<file path="src/rtl/seq_pattern_tx.sv">
// Serial pattern transmitter: shifts a latched pattern out MSB-first, repeat_n+1 times with idle gaps.
// Define SEQ_PATTERN_TX_PARITY_EN to append an even-parity bit after every repetition.
module seq_pattern_tx #(
    parameter int              PAT_W     = 4,
    parameter logic [PAT_W-1:0] PAT_RESET = 4'b1010,
    parameter int              CNT_W     = 4,
    parameter int              GAP_LEN   = 1
) (
    input  logic             clk,
    input  logic             reset,
    input  logic             start,
    input  logic [PAT_W-1:0] pattern,
    input  logic [CNT_W-1:0] repeat_n,
    input  logic             abort,
    output logic             ready,
    output logic             busy,
    output logic             ser_out,
    output logic             ser_valid,
    output logic             frame_start,
    output logic             done
);

    localparam int IDX_W = (PAT_W > 1) ? $clog2(PAT_W) : 1;
    localparam logic [IDX_W-1:0] IDX_MSB = IDX_W'(PAT_W - 1);

`ifdef SEQ_PATTERN_TX_PARITY_EN
    typedef enum logic [2:0] {IDLE, SEND, PAR, GAP, DONE} state_t;
`else
    typedef enum logic [2:0] {IDLE, SEND, GAP, DONE} state_t;
`endif

    state_t           state, state_d;
    logic [PAT_W-1:0] pat_q, pat_d;
    logic [CNT_W-1:0] repn_q, repn_d;
    logic [CNT_W-1:0] cnt_q, cnt_d;
    logic [IDX_W-1:0] idx_q, idx_d, idx_dec;
    logic [3:0]       gap_q, gap_d;
    logic             ready_d, busy_d, ser_out_d, ser_valid_d, frame_start_d, done_d;
    logic             rep_end, load_msb;

    always_ff @(posedge clk) begin
        if (reset) begin
            state       <= IDLE;
            pat_q       <= PAT_RESET;
            repn_q      <= '0;
            cnt_q       <= '0;
            idx_q       <= '0;
            gap_q       <= '0;
            ready       <= 1'b1;
            busy        <= 1'b0;
            ser_out     <= 1'b0;
            ser_valid   <= 1'b0;
            frame_start <= 1'b0;
            done        <= 1'b0;
        end else begin
            state       <= state_d;
            pat_q       <= pat_d;
            repn_q      <= repn_d;
            cnt_q       <= cnt_d;
            idx_q       <= idx_d;
            gap_q       <= gap_d;
            ready       <= ready_d;
            busy        <= busy_d;
            ser_out     <= ser_out_d;
            ser_valid   <= ser_valid_d;
            frame_start <= frame_start_d;
            done        <= done_d;
        end
    end

    // Outputs are computed from the next state so they appear registered in the same cycle as that state.
    always_comb begin
        state_d       = state;
        pat_d         = pat_q;
        repn_d        = repn_q;
        cnt_d         = cnt_q;
        idx_d         = idx_q;
        gap_d         = gap_q;
        idx_dec       = idx_q - 1'b1;
        ser_out_d     = 1'b0;
        ser_valid_d   = 1'b0;
        frame_start_d = 1'b0;
        rep_end       = 1'b0;
        load_msb      = 1'b0;

        case (state)
            IDLE: begin
                if (start) begin
                    pat_d         = pattern;
                    repn_d        = repeat_n;
                    cnt_d         = '0;
                    state_d       = SEND;
                    idx_d         = IDX_MSB;
                    ser_out_d     = pattern[PAT_W-1];
                    ser_valid_d   = 1'b1;
                    frame_start_d = 1'b1;
                end
            end
            SEND: begin
                if (idx_q != '0) begin
                    idx_d       = idx_dec;
                    ser_out_d   = pat_q[idx_dec];
                    ser_valid_d = 1'b1;
                end else begin
`ifdef SEQ_PATTERN_TX_PARITY_EN
                    state_d     = PAR;
                    ser_out_d   = ^pat_q;
                    ser_valid_d = 1'b1;
`else
                    rep_end = 1'b1;
`endif
                end
            end
`ifdef SEQ_PATTERN_TX_PARITY_EN
            PAR: rep_end = 1'b1;
`endif
            GAP: begin
                if (int'(gap_q) + 1 >= GAP_LEN) begin
                    load_msb = 1'b1;
                end else begin
                    gap_d = gap_q + 1'b1;
                end
            end
            DONE:    state_d = IDLE;
            default: state_d = IDLE;
        endcase

        if (rep_end) begin
            if (cnt_q < repn_q) begin
                cnt_d = cnt_q + 1'b1;
                if (GAP_LEN > 0) begin
                    state_d = GAP;
                    gap_d   = '0;
                end else begin
                    load_msb = 1'b1;
                end
            end else begin
                state_d = DONE;
            end
        end

        if (load_msb) begin
            state_d       = SEND;
            idx_d         = IDX_MSB;
            ser_out_d     = pat_q[PAT_W-1];
            ser_valid_d   = 1'b1;
            frame_start_d = 1'b1;
        end

        // Abort only cuts an active transfer; the latched pattern is kept.
        if (abort && state != IDLE && state != DONE) begin
            state_d       = IDLE;
            cnt_d         = '0;
            idx_d         = '0;
            gap_d         = '0;
            ser_out_d     = 1'b0;
            ser_valid_d   = 1'b0;
            frame_start_d = 1'b0;
        end

        ready_d = (state_d == IDLE);
        busy_d  = (state_d != IDLE);
        done_d  = (state_d == DONE);
    end

endmodule

</file>
<file path="config.mk">
export PLATFORM = ihp-sg13g2
export DESIGN_NAME = seq_pattern_tx
export DESIGN_NICKNAME = d
export VERILOG_FILES = /design/src/rtl/seq_pattern_tx.sv
export SDC_FILE = /design/constraint.sdc
export NUM_CORES = 1
export LEC_CHECK = 0
export ABC_AREA = 1
export BUFFER_PORTS_ARGS = -buffer_cell sg13g2_buf_2
export CAP_MARGIN = 20
export CORE_AREA = 20 20 83 86
export DETAILED_ROUTE_END_ITERATION = 6
export DIE_AREA = 0 0 103 106
export PLACE_DENSITY_LB_ADDON = 0.08
export SLEW_MARGIN = 20
export SYNTH_ARGS = -nofsm -noshare
export SYNTH_HDL_FRONTEND = slang
export SYNTH_SLANG_ARGS = --single-unit
</file>
<file path="constraint.sdc">
create_clock -name clk -period 1.15 [get_ports clk]
set_input_delay 0.115 -clock clk [delete_from_list [all_inputs] [get_ports clk]]
set_output_delay 0.115 -clock clk [all_outputs]
set_load 0.005 [all_outputs]
</file>
==> results.toml, run 1 <==
[status]
status = "finished clean"

[worst_setup_path]
rr_startpoint = "state[0]$_SDFF_PP0_"
cp_max_fo = 5
crit_chain = "inv_4 > nor2_2 > nand2_2 > a21oi_2 > nand2_2 > nor2b_2 > nand3_1 > a21oi_1"
reg2reg_to = "cnt_q[3]$_SDFF_PP0_"
cp_num_cells = 8
endpoint = "cnt_q[3]$_SDFF_PP0_"
r2r_slack_ns = 0.13
crit_path_top_delay_cell = "dfrbpq_2"
start_kind = "flip-flop"
cp_common_cell = "nand2_2"
crit_required_ns = 1.23
cp_top_family = "simple AND/OR/NAND/NOR gates"
cpPeakStageDelay_ns = 0.23
critPathBufInv = 1
endpoint_kind = "flip-flop"
crit_path_start = "state[0]$_SDFF_PP0_"
r2r_cells = 8
crit_type = "reg2reg"
arrival_ns = 1.10

[timing]
clock.fmax_mhz = 980
whs_ns = 0.0667
hold_viol_final = 0
slew_violations = 0
period_minus_slack_ns = 1.02
finClkSkew_ns = 0.00593
post-route-period-util_pct = 88.8
fin_setup_tns_ns = 0
setup_viol_count_final = 0
rsz0062_at_grt = "false"
drv_fanout = 0
maxSlewHeadroom_pct = 91.2
worst_pin_slew_ns = 0.221

[routing]
routedWlPerCell_um = 17.1
via_count = 781
wl_mm = 2.84
drtIter0Drc = 29
wl_metal2_mm = 1.54
viasPerCell = 4.70
dr_wl_metal3_mm = 1.30
drc = 0
drtPass1Iterations = 3
metal4WireLength_um = 3
drtAntennaViolNets = 0

[synthesis]
synth_seq_cells = 22
yosysSeqAreaShare_pct = 58.4
netlist_area_um2 = 1850
yosysWarnings = 1
synth_cell_type_count = 18
synth.avg_cell_area_um2 = 15.6
synthCells = 118

[power]
p_int_w = 0.00136
share_comb_of_total_power_pct = 15.4
p_sw_w = 0.000358
total_power_w = 0.00172
p_per_area_nw_per_um2 = 769
swShare_pct = 20.9
p_seq_share_pct = 69.7
irDropWorstVdd_v = 0.00460
pwr-share-clk_pct = 14.9
p_leak_nw = 101

[grt]
gr-total-overflow = 0
grt_pass1_wl_mm = 4.64
grt_pass1_vias = 798
antenna_found_initial = 0
grt_max_degree = 9
grtUsageTotal_pct = 4.10

[clock_tree]
worstSkewPairLatency_ns = 0.20
htreeDepth = 2
clkTransAtPathRegs_ns = 0.07
clk_path_buf_depth = 2
cts_tree = "done"
cts_root_buf = "buf_2"
cts_buffers = 5
cts.sinks = 22

[cells_and_area]
area_delta_synth_final_pct = 21.1
multiInputGateArea_um2 = 624
design_area_um2 = 2240
drive_above_1_share_pct = 21.1
diodes = 0
seqCellArea_um2 = 1080
n_fill_cell = 228
final_nets = 178

[placement]
portBuffers = 17
gp_congestion = 0.473
hpwl_mm = 2.19
place_area_um2 = 2170

[floorplanning]
die_width_um = 103
core_area_um2 = 3770
dieHeight_um = 106
initial_core_util_pct = 48.9
ios = 18
die-area_um2 = 10900
rows = 16
taps = 0

[worst_hold_path]
hold_class = "in2reg"

[run]
cap_viol_max_count = 0
-- per-layer routing --
layer | part of all wire (%) | global-route usage, %
Metal4 | 0.11 | 0
Metal2 | 54 | 10.5
Metal3 | 46 | 6.52
Metal5 | 0 | 0
-- placed cells by master, fill, tap and decap left out --
master | netlist | routed
nand3_1 | 2 | 2
a21oi_2 | 1 | 1
tiehi | 1 | 22
dfrbpq_2 | 0 | 1
inv_1 | 21 | 23
inv_2 | 2 | 2
nor3_2 | 1 | 1
nor2_1 | 11 | 10
a21oi_1 | 13 | 13
nor2_2 | 2 | 3
a22oi_1 | 2 | 2
dfrbpq_1 | 22 | 21
buf_2 | 0 | 22
nand2_1 | 18 | 18
nand2_2 | 3 | 3
nor3_1 | 2 | 2
nor2b_2 | 1 | 1
buf_1 | 0 | 3
inv_4 | 1 | 1
o21ai_1 | 11 | 11
nor2b_1 | 4 | 4
-- synth_stat cells --
cell type	n	area, µm²
nor3_2	1	16.3
inv_4	1	10.9
inv_2	2	14.5
nand2_2	3	32.7
a21oi_2	1	14.5
nor2_1	11	79.8
nor3_1	2	18.1
nor2b_1	4	36.3
inv_1	21	114
nor2b_2	1	12.7
tiehi	1	7.26
nor2_2	2	21.8
nand3_1	2	18.1
nand2_1	18	131
dfrbpq_1	22	1080
o21ai_1	11	99.8
a22oi_1	2	21.7
a21oi_1	13	118
-- repair_timing --
item | CTS | global route
setup endpoints to repair | 0 | 4
hold buffers | 0 | 0
setup buffers | 0 | 1
endpoints found under the hold margin | 0 | 0
resized for setup | 0 | 2
-- state kept, by name (all words and copies together) (netlist names), 2 cells and up --
name	flops
cnt_q	4
idx_q	2
pat_q	4
repn_q	4
state	2
-- power groups by stage --
stage / combinational, W / clock, W / sequential, W
floorplan: 0.000179 / 0 / 0.00121
global placement: 0.000258 / 0 / 0.00121
detailed placement: 0.000260 / 0 / 0.00121
CTS: 0.000264 / 0.000261 / 0.00120
global route: 0.000305 / 0.000291 / 0.00120
finish: 0.000264 / 0.000256 / 0.00120
-- stage by stage --
step	setup WS (ns)	std cells	util, %
global placement	0.152	158	57.4
CTS	0.0853	165	58.9
global route	0.0248	166	59.2
finish	0.129	166	59.2
detailed placement	0.117	158	57.4
floorplan	0.234	139	-
-- how the worst min path moves through the flow --
stage	slack, ns	end	startpoint	depth (start not counted)
2_1_floorplan	0.21	pat_q[0]$_SDFFE_PP0P_	pattern[0]	2
3_3_place_gp	0.28	pat_q[0]$_SDFFE_PP0P_	pattern[0]	3
3_5_place_dp	0.29	pat_q[0]$_SDFFE_PP0P_	pattern[0]	3
4_1_cts	0.07	pat_q[0]$_SDFFE_PP0P_	pattern[0]	3
5_1_grt	0.05	pat_q[0]$_SDFFE_PP0P_	pattern[0]	3
6_report	0.07	pat_q[0]$_SDFFE_PP0P_	pattern[0]	3
-- worst reg2reg max path, stage by stage (launching register included) --
cell and delay, ns:
dfrbpq_2 0.23, inv_4 0.03, nor2_2 0.10, nand2_2 0.10, a21oi_2 0.08, nand2_2 0.07, nor2b_2 0.10, nand3_1 0.11
a21oi_1 0.09
-- logic make-up after synthesis --
group                  after synthesis  share of synthesized area [%]
and+or+nand+nor                     44                           19.9
AOI/OAI and AO/OA                   27                           13.8
buffers and inverters               24                           7.57
DFF                                 22                           58.4
other                                1                          0.393
-- area by class of cell --
type	count	area share, %
flip-flops and latches	22	48.3
multi-input cells	71	27.9
repair buffers	20	7.87
clock inverters	2	0.487
clock buffers	5	2.03
tie cells	22	7.14
inverters	24	6.25
Note: power is estimated with default switching activity, not from simulation.
==> run 2: changes to the inputs <==
--- a/config.mk
+++ b/config.mk
@@ -11,7 +11,8 @@
 export CORE_AREA = 20 20 83 86
 export DETAILED_ROUTE_END_ITERATION = 6
 export DIE_AREA = 0 0 103 106
-export PLACE_DENSITY_LB_ADDON = 0.08
+export PLACE_DENSITY = 0.71
+export SKIP_CTS_REPAIR_TIMING = 1
 export SLEW_MARGIN = 20
 export SYNTH_ARGS = -nofsm -noshare
 export SYNTH_HDL_FRONTEND = slang
==> run 2 against run 1 <==
Worst hold slack better by 0.0074 ns. Count of clock-buffer cells in the layout stayed put. First-iteration DRC count is 140% higher. Sequential share of layout area stayed put. Clock power is 2% lower. Register-to-register slack worse by 0.02 ns. Global-route usage is 0.067 points higher. Non-clock buffer count stayed put. Core utilization stayed put. Combinational power is 2% higher. Flip-flop and latch count stayed put. Critical path type unchanged. Largest power group unchanged.
==> results.toml, run 2 (synthesized netlist as in run 1, its figures left out) <==
[timing]
rsz0062_at_grt = "false"
slew_violations = 0
period_minus_slack_ns = 1.04
finClkSkew_ns = 0.0116
fin_setup_tns_ns = 0
post-route-period-util_pct = 90.7
worst_pin_slew_ns = 0.162
clock.fmax_mhz = 959
drv_fanout = 0
maxSlewHeadroom_pct = 93.6
setup_viol_count_final = 0
hold_viol_final = 0

[routing]
wl_metal2_mm = 1.61
drtIter0Drc = 69
drc = 0
drtPass1Iterations = 4
drtAntennaViolNets = 0
top_layer = "Metal4"
viasPerCell = 4.94
via_count = 820
metal4WireLength_um = 45
dr_wl_metal3_mm = 1.25
wl_mm = 2.91
routedWlPerCell_um = 17.5

[grt]
grt_pass1_wl_mm = 4.90
gr-total-overflow = 0
antenna_found_initial = 0
grt_max_degree = 9
grtUsageTotal_pct = 4.17
grt_pass1_vias = 839

[floorplanning]
dieHeight_um = 106
die-area_um2 = 10900
taps = 0
rows = 16
ios = 18
die_width_um = 103
core_area_um2 = 3770
initial_core_util_pct = 48.9

[cells_and_area]
area_delta_synth_final_pct = 21.1
layout_common_cells = "inv_1, tiehi, buf_2, dfrbpq_1, nand2_1"
drive_above_1_share_pct = 21.1
final_common_cell = "inv_1"
diodes = 0
design_area_um2 = 2240
top_regs = "cnt_q: 4 flops, pat_q: 4 flops, repn_q: 4 flops"
final_nets = 178
n_fill_cell = 232

[worst_hold_path]
min-delay-start = "repeat_n[0]"
hold_class = "in2reg"
holdPathEnd = "repn_q[0]$_SDFFE_PP0P_"
hold_depth = 3

[placement]
portBuffers = 17
gp_congestion = 0.473
hpwl_mm = 2.37
place_area_um2 = 2170

[clock_tree]
clk_path_buf_depth = 2
cts.sinks = 22
clkTransAtPathRegs_ns = 0.07
cts_buffers = 5
htreeDepth = 2
worstSkewPairLatency_ns = 0.20
cts_root_buf = "buf_2"
cts_tree = "done"

[status]
status = "finished clean"

[worst_setup_path]
r2r_cells = 9
crit_required_ns = 1.23
crit_type = "reg2reg"
rr_startpoint = "state[0]$_SDFF_PP0_"
r2r_slack_ns = 0.11
cp_max_fo = 5
endpoint_kind = "flip-flop"
arrival_ns = 1.12
start_kind = "flip-flop"
reg2reg_to = "cnt_q[2]$_SDFF_PP0_"

[power]
p_seq_share_pct = 69.7
p_leak_nw = 100
p_sw_w = 0.000360
share_comb_of_total_power_pct = 15.7
pwr-share-clk_pct = 14.6
p_int_w = 0.00136
irDropWorstVdd_v = 0.00288
p_per_area_nw_per_um2 = 769
swShare_pct = 20.9

[run]
cap_viol_max_count = 0
==> run 2: cell counts in the layout (fill, tap and decap cells not counted) <==
No cell type changed its count.
==> run 2: worst max path at each step <==
stage,start,end,slack [ns],cells past startpoint
2_1_floorplan,state[0]$_SDFF_PP0_,cnt_q[3]$_SDFF_PP0_,0.23,8
3_3_place_gp,state[0]$_SDFF_PP0_,cnt_q[2]$_SDFF_PP0_,0.13,9
3_5_place_dp,state[0]$_SDFF_PP0_,cnt_q[2]$_SDFF_PP0_,0.1,9
4_1_cts,state[0]$_SDFF_PP0_,cnt_q[2]$_SDFF_PP0_,0.07,9
5_1_grt,state[0]$_SDFF_PP0_,cnt_q[2]$_SDFF_PP0_,0.007,9
6_report,state[0]$_SDFF_PP0_,cnt_q[2]$_SDFF_PP0_,0.11,9
==> run 2: worst max-delay path, stage by stage, from the launching register on <==
cell and delay [ns]:
dfrbpq_2 0.23, inv_4 0.03, nor2_2 0.10, nand2_2 0.11
a21oi_2 0.08, nand2_2 0.07, nor2b_2 0.09, nand2_2 0.07
nand2_1 0.05, nor2b_1 0.09
==> run 2: stage by stage <==
stage	total power (W)	setup WS [ns]	hold slack, ns	std cells	utilization (%)
2_1_floorplan	0.00139	0.234	0.214	139	-
3_3_place_gp	0.00147	0.126	0.280	159	57.6
3_5_place_dp	0.00148	0.0974	0.287	159	57.6
4_1_cts	0.00173	0.0697	0.0694	166	59.1
5_1_grt	0.00180	0.00699	0.0588	166	59.2
6_report	0.00172	0.107	0.0741	166	59.2
==> run 2: power by group through the flow <==
stage	Combinational, W	Clock [W]	Sequential, W
6_report	0.000269	0.000252	0.00120
5_1_grt	0.000311	0.000290	0.00120
4_1_cts	0.000269	0.000261	0.00120
3_5_place_dp	0.000268	0	0.00122
3_3_place_gp	0.000260	0	0.00121
2_1_floorplan	0.000179	0	0.00121
==> run 2: layout make-up <==
cell class	instances	area [µm²]	share of cell area, %
flip-flops and latches	22	1080	48.3
multi-input cells	71	624	27.9
repair buffers	20	176	7.87
tie cells	22	160	7.14
inverters	24	140	6.25
clock buffers	5	45.4	2.03
clock inverters	2	10.9	0.487
==> run 2: metal layers <==
layer | up-vias | global-route usage [%]
Metal5 | - | 0
Metal4 | 0 | 0
Metal3 | 15 | 6.42
Metal2 | 343 | 10.9
Metal1 | 462 | -
==> run 3: changes to the inputs <==
--- a/config.mk
+++ b/config.mk
@@ -9,6 +9,7 @@
 export BUFFER_PORTS_ARGS = -buffer_cell sg13g2_buf_2
 export CAP_MARGIN = 20
 export CORE_AREA = 20 20 83 86
+export CTS_BUF_LIST = sg13g2_buf_4 sg13g2_buf_8 sg13g2_buf_16
 export DETAILED_ROUTE_END_ITERATION = 6
 export DIE_AREA = 0 0 103 106
 export PLACE_DENSITY = 0.71
==> run 3 against run 2 <==
Worst setup slack worse by 0.015 ns. Register-to-register slack barely moved. Maximum frequency down 1.4%. Die area unchanged. Clock power increased by 33%. Worst hold slack better by 0.010 ns. Critical path depth unchanged. Non-clock buffer count rose by 1. Global-route usage is essentially flat. Final cell count is 0.60% higher. Combinational power rose by 1%. Largest cell class unchanged. Largest power group unchanged.
==> results.toml, run 3 (synthesized netlist as in run 1, its figures left out) <==
[status]
status = "finished clean"

[routing]
drtAntennaViolNets = 0
via_count = 833
routedWlPerCell_um = 17.7
drc = 0
drtIter0Drc = 58
drtPass1Iterations = 4
viasPerCell = 4.99
wl_mm = 2.95

[grt]
grt_pass1_wl_mm = 4.92
grt_pass1_vias = 843
gr-total-overflow = 0
grtUsageTotal_pct = 4.20
antenna_found_initial = 0
grt_max_degree = 9

[cells_and_area]
final_nets = 179
diodes = 0
final_util_pct = 60.1
area_delta_synth_final_pct = 22.9
layout_common_cells = "inv_1, dfrbpq_1, tiehi, nand2_1, buf_2"
n_fill_cell = 225
drive_above_1_share_pct = 20.4
final_common_cell = "inv_1"
top_regs = "cnt_q: 4 flops, pat_q: 4 flops, repn_q: 4 flops"
design_area_um2 = 2270

[floorplanning]
die-area_um2 = 10900
rows = 16
dieHeight_um = 106
die_width_um = 103
initial_core_util_pct = 48.9
ios = 18
core_area_um2 = 3770
taps = 0

[timing]
rsz0062_at_grt = "false"
final.setup.worst_slack_ns = 0.0923
clock.fmax_mhz = 945
hold_viol_final = 0
finClkSkew_ns = 0.00789
maxSlewHeadroom_pct = 93.6
worst_pin_slew_ns = 0.161
period_minus_slack_ns = 1.06
fin_setup_tns_ns = 0
setup_viol_count_final = 0
post-route-period-util_pct = 92.0
whs_ns = 0.0842
slew_violations = 0
drv_fanout = 0

[worst_setup_path]
crit_type = "reg2reg"
endpoint_kind = "flip-flop"
r2r_slack_ns = 0.09
r2r_cells = 9
arrival_ns = 1.13
rr_startpoint = "state[0]$_SDFF_PP0_"
crit_path_start = "state[0]$_SDFF_PP0_"
reg2reg_to = "cnt_q[2]$_SDFF_PP0_"
cp_max_fo = 5
start_kind = "flip-flop"
endpoint = "cnt_q[2]$_SDFF_PP0_"
crit_required_ns = 1.22

[clock_tree]
clkTransAtPathRegs_ns = 0.05
clk_path_buf_depth = 2
cts_tree = "done"
cts.sinks = 22
worstSkewPairLatency_ns = 0.19
cts_buffers = 5
htreeDepth = 2
cts_root_buf = "buf_4"

[placement]
place_area_um2 = 2170
gp_congestion = 0.473
dp_slack_ns = 0.0974
hpwl_mm = 2.37
portBuffers = 17

[power]
irDropWorstVdd_v = 0.00714
p_leak_nw = 100
p_per_area_nw_per_um2 = 798

[run]
cap_viol_max_count = 0

[worst_hold_path]
hold_class = "in2reg"
-- run 3: changes by cell type in the layout (fill, tap and decap cells not counted), sizes merged --
cell	delta
buf	+1
-- run 3: worst min-delay path by stage --
| stage | from | endpoint | slack (ns) | depth (start not counted) |
|---|---|---|---|---|
| detailed placement | repeat_n[0] | repn_q[0]$_SDFFE_PP0P_ | 0.29 | 3 |
| floorplan | pattern[0] | pat_q[0]$_SDFFE_PP0P_ | 0.21 | 2 |
| finish | repeat_n[0] | repn_q[0]$_SDFFE_PP0P_ | 0.08 | 3 |
| CTS | repeat_n[0] | repn_q[0]$_SDFFE_PP0P_ | 0.08 | 3 |
| global placement | pattern[0] | pat_q[0]$_SDFFE_PP0P_ | 0.28 | 3 |
| global route | repeat_n[0] | repn_q[0]$_SDFFE_PP0P_ | 0.08 | 3 |
-- run 3: area by class of cell --
class	count	area, µm²	share of cell area [%]
Clock buffer	5	72.6	3.20
Clock inverter	2	10.9	0.480
Inverter	24	140	6.16
Multi-Input combinational cell	71	624	27.5
Sequential cell	22	1080	47.5
Tie cell	22	160	7.04
Timing Repair Buffer	21	183	8.08
-- run 3: power by group --
group          switching (W)  internal [W]
clock               0.000169      0.000165
combinational       0.000162      0.000111
sequential         0.0000399       0.00116
-- run 3: stage by stage --
stage          std cells  total power [W]
2_1_floorplan        139          0.00139
6_report             167          0.00181
4_1_cts              166          0.00181
3_5_place_dp         159          0.00148
5_1_grt              167          0.00190
3_3_place_gp         159          0.00147
-- run 3: per-layer routing --
metal,GRT usage [%],routed length [µm]
Metal2,11.1,1590
Metal3,6.42,1260
Metal4,0,104
Metal5,0,0
-- run 3: critical path: stages (launching register included) --
cell and delay [ns]:
dfrbpq_1 0.24, inv_4 0.04, nor2_2 0.11, nand2_2 0.10, a21oi_2 0.08, nand2_2 0.07
nor2b_2 0.09, nand2_2 0.07, nand2_1 0.05, nor2b_1 0.09
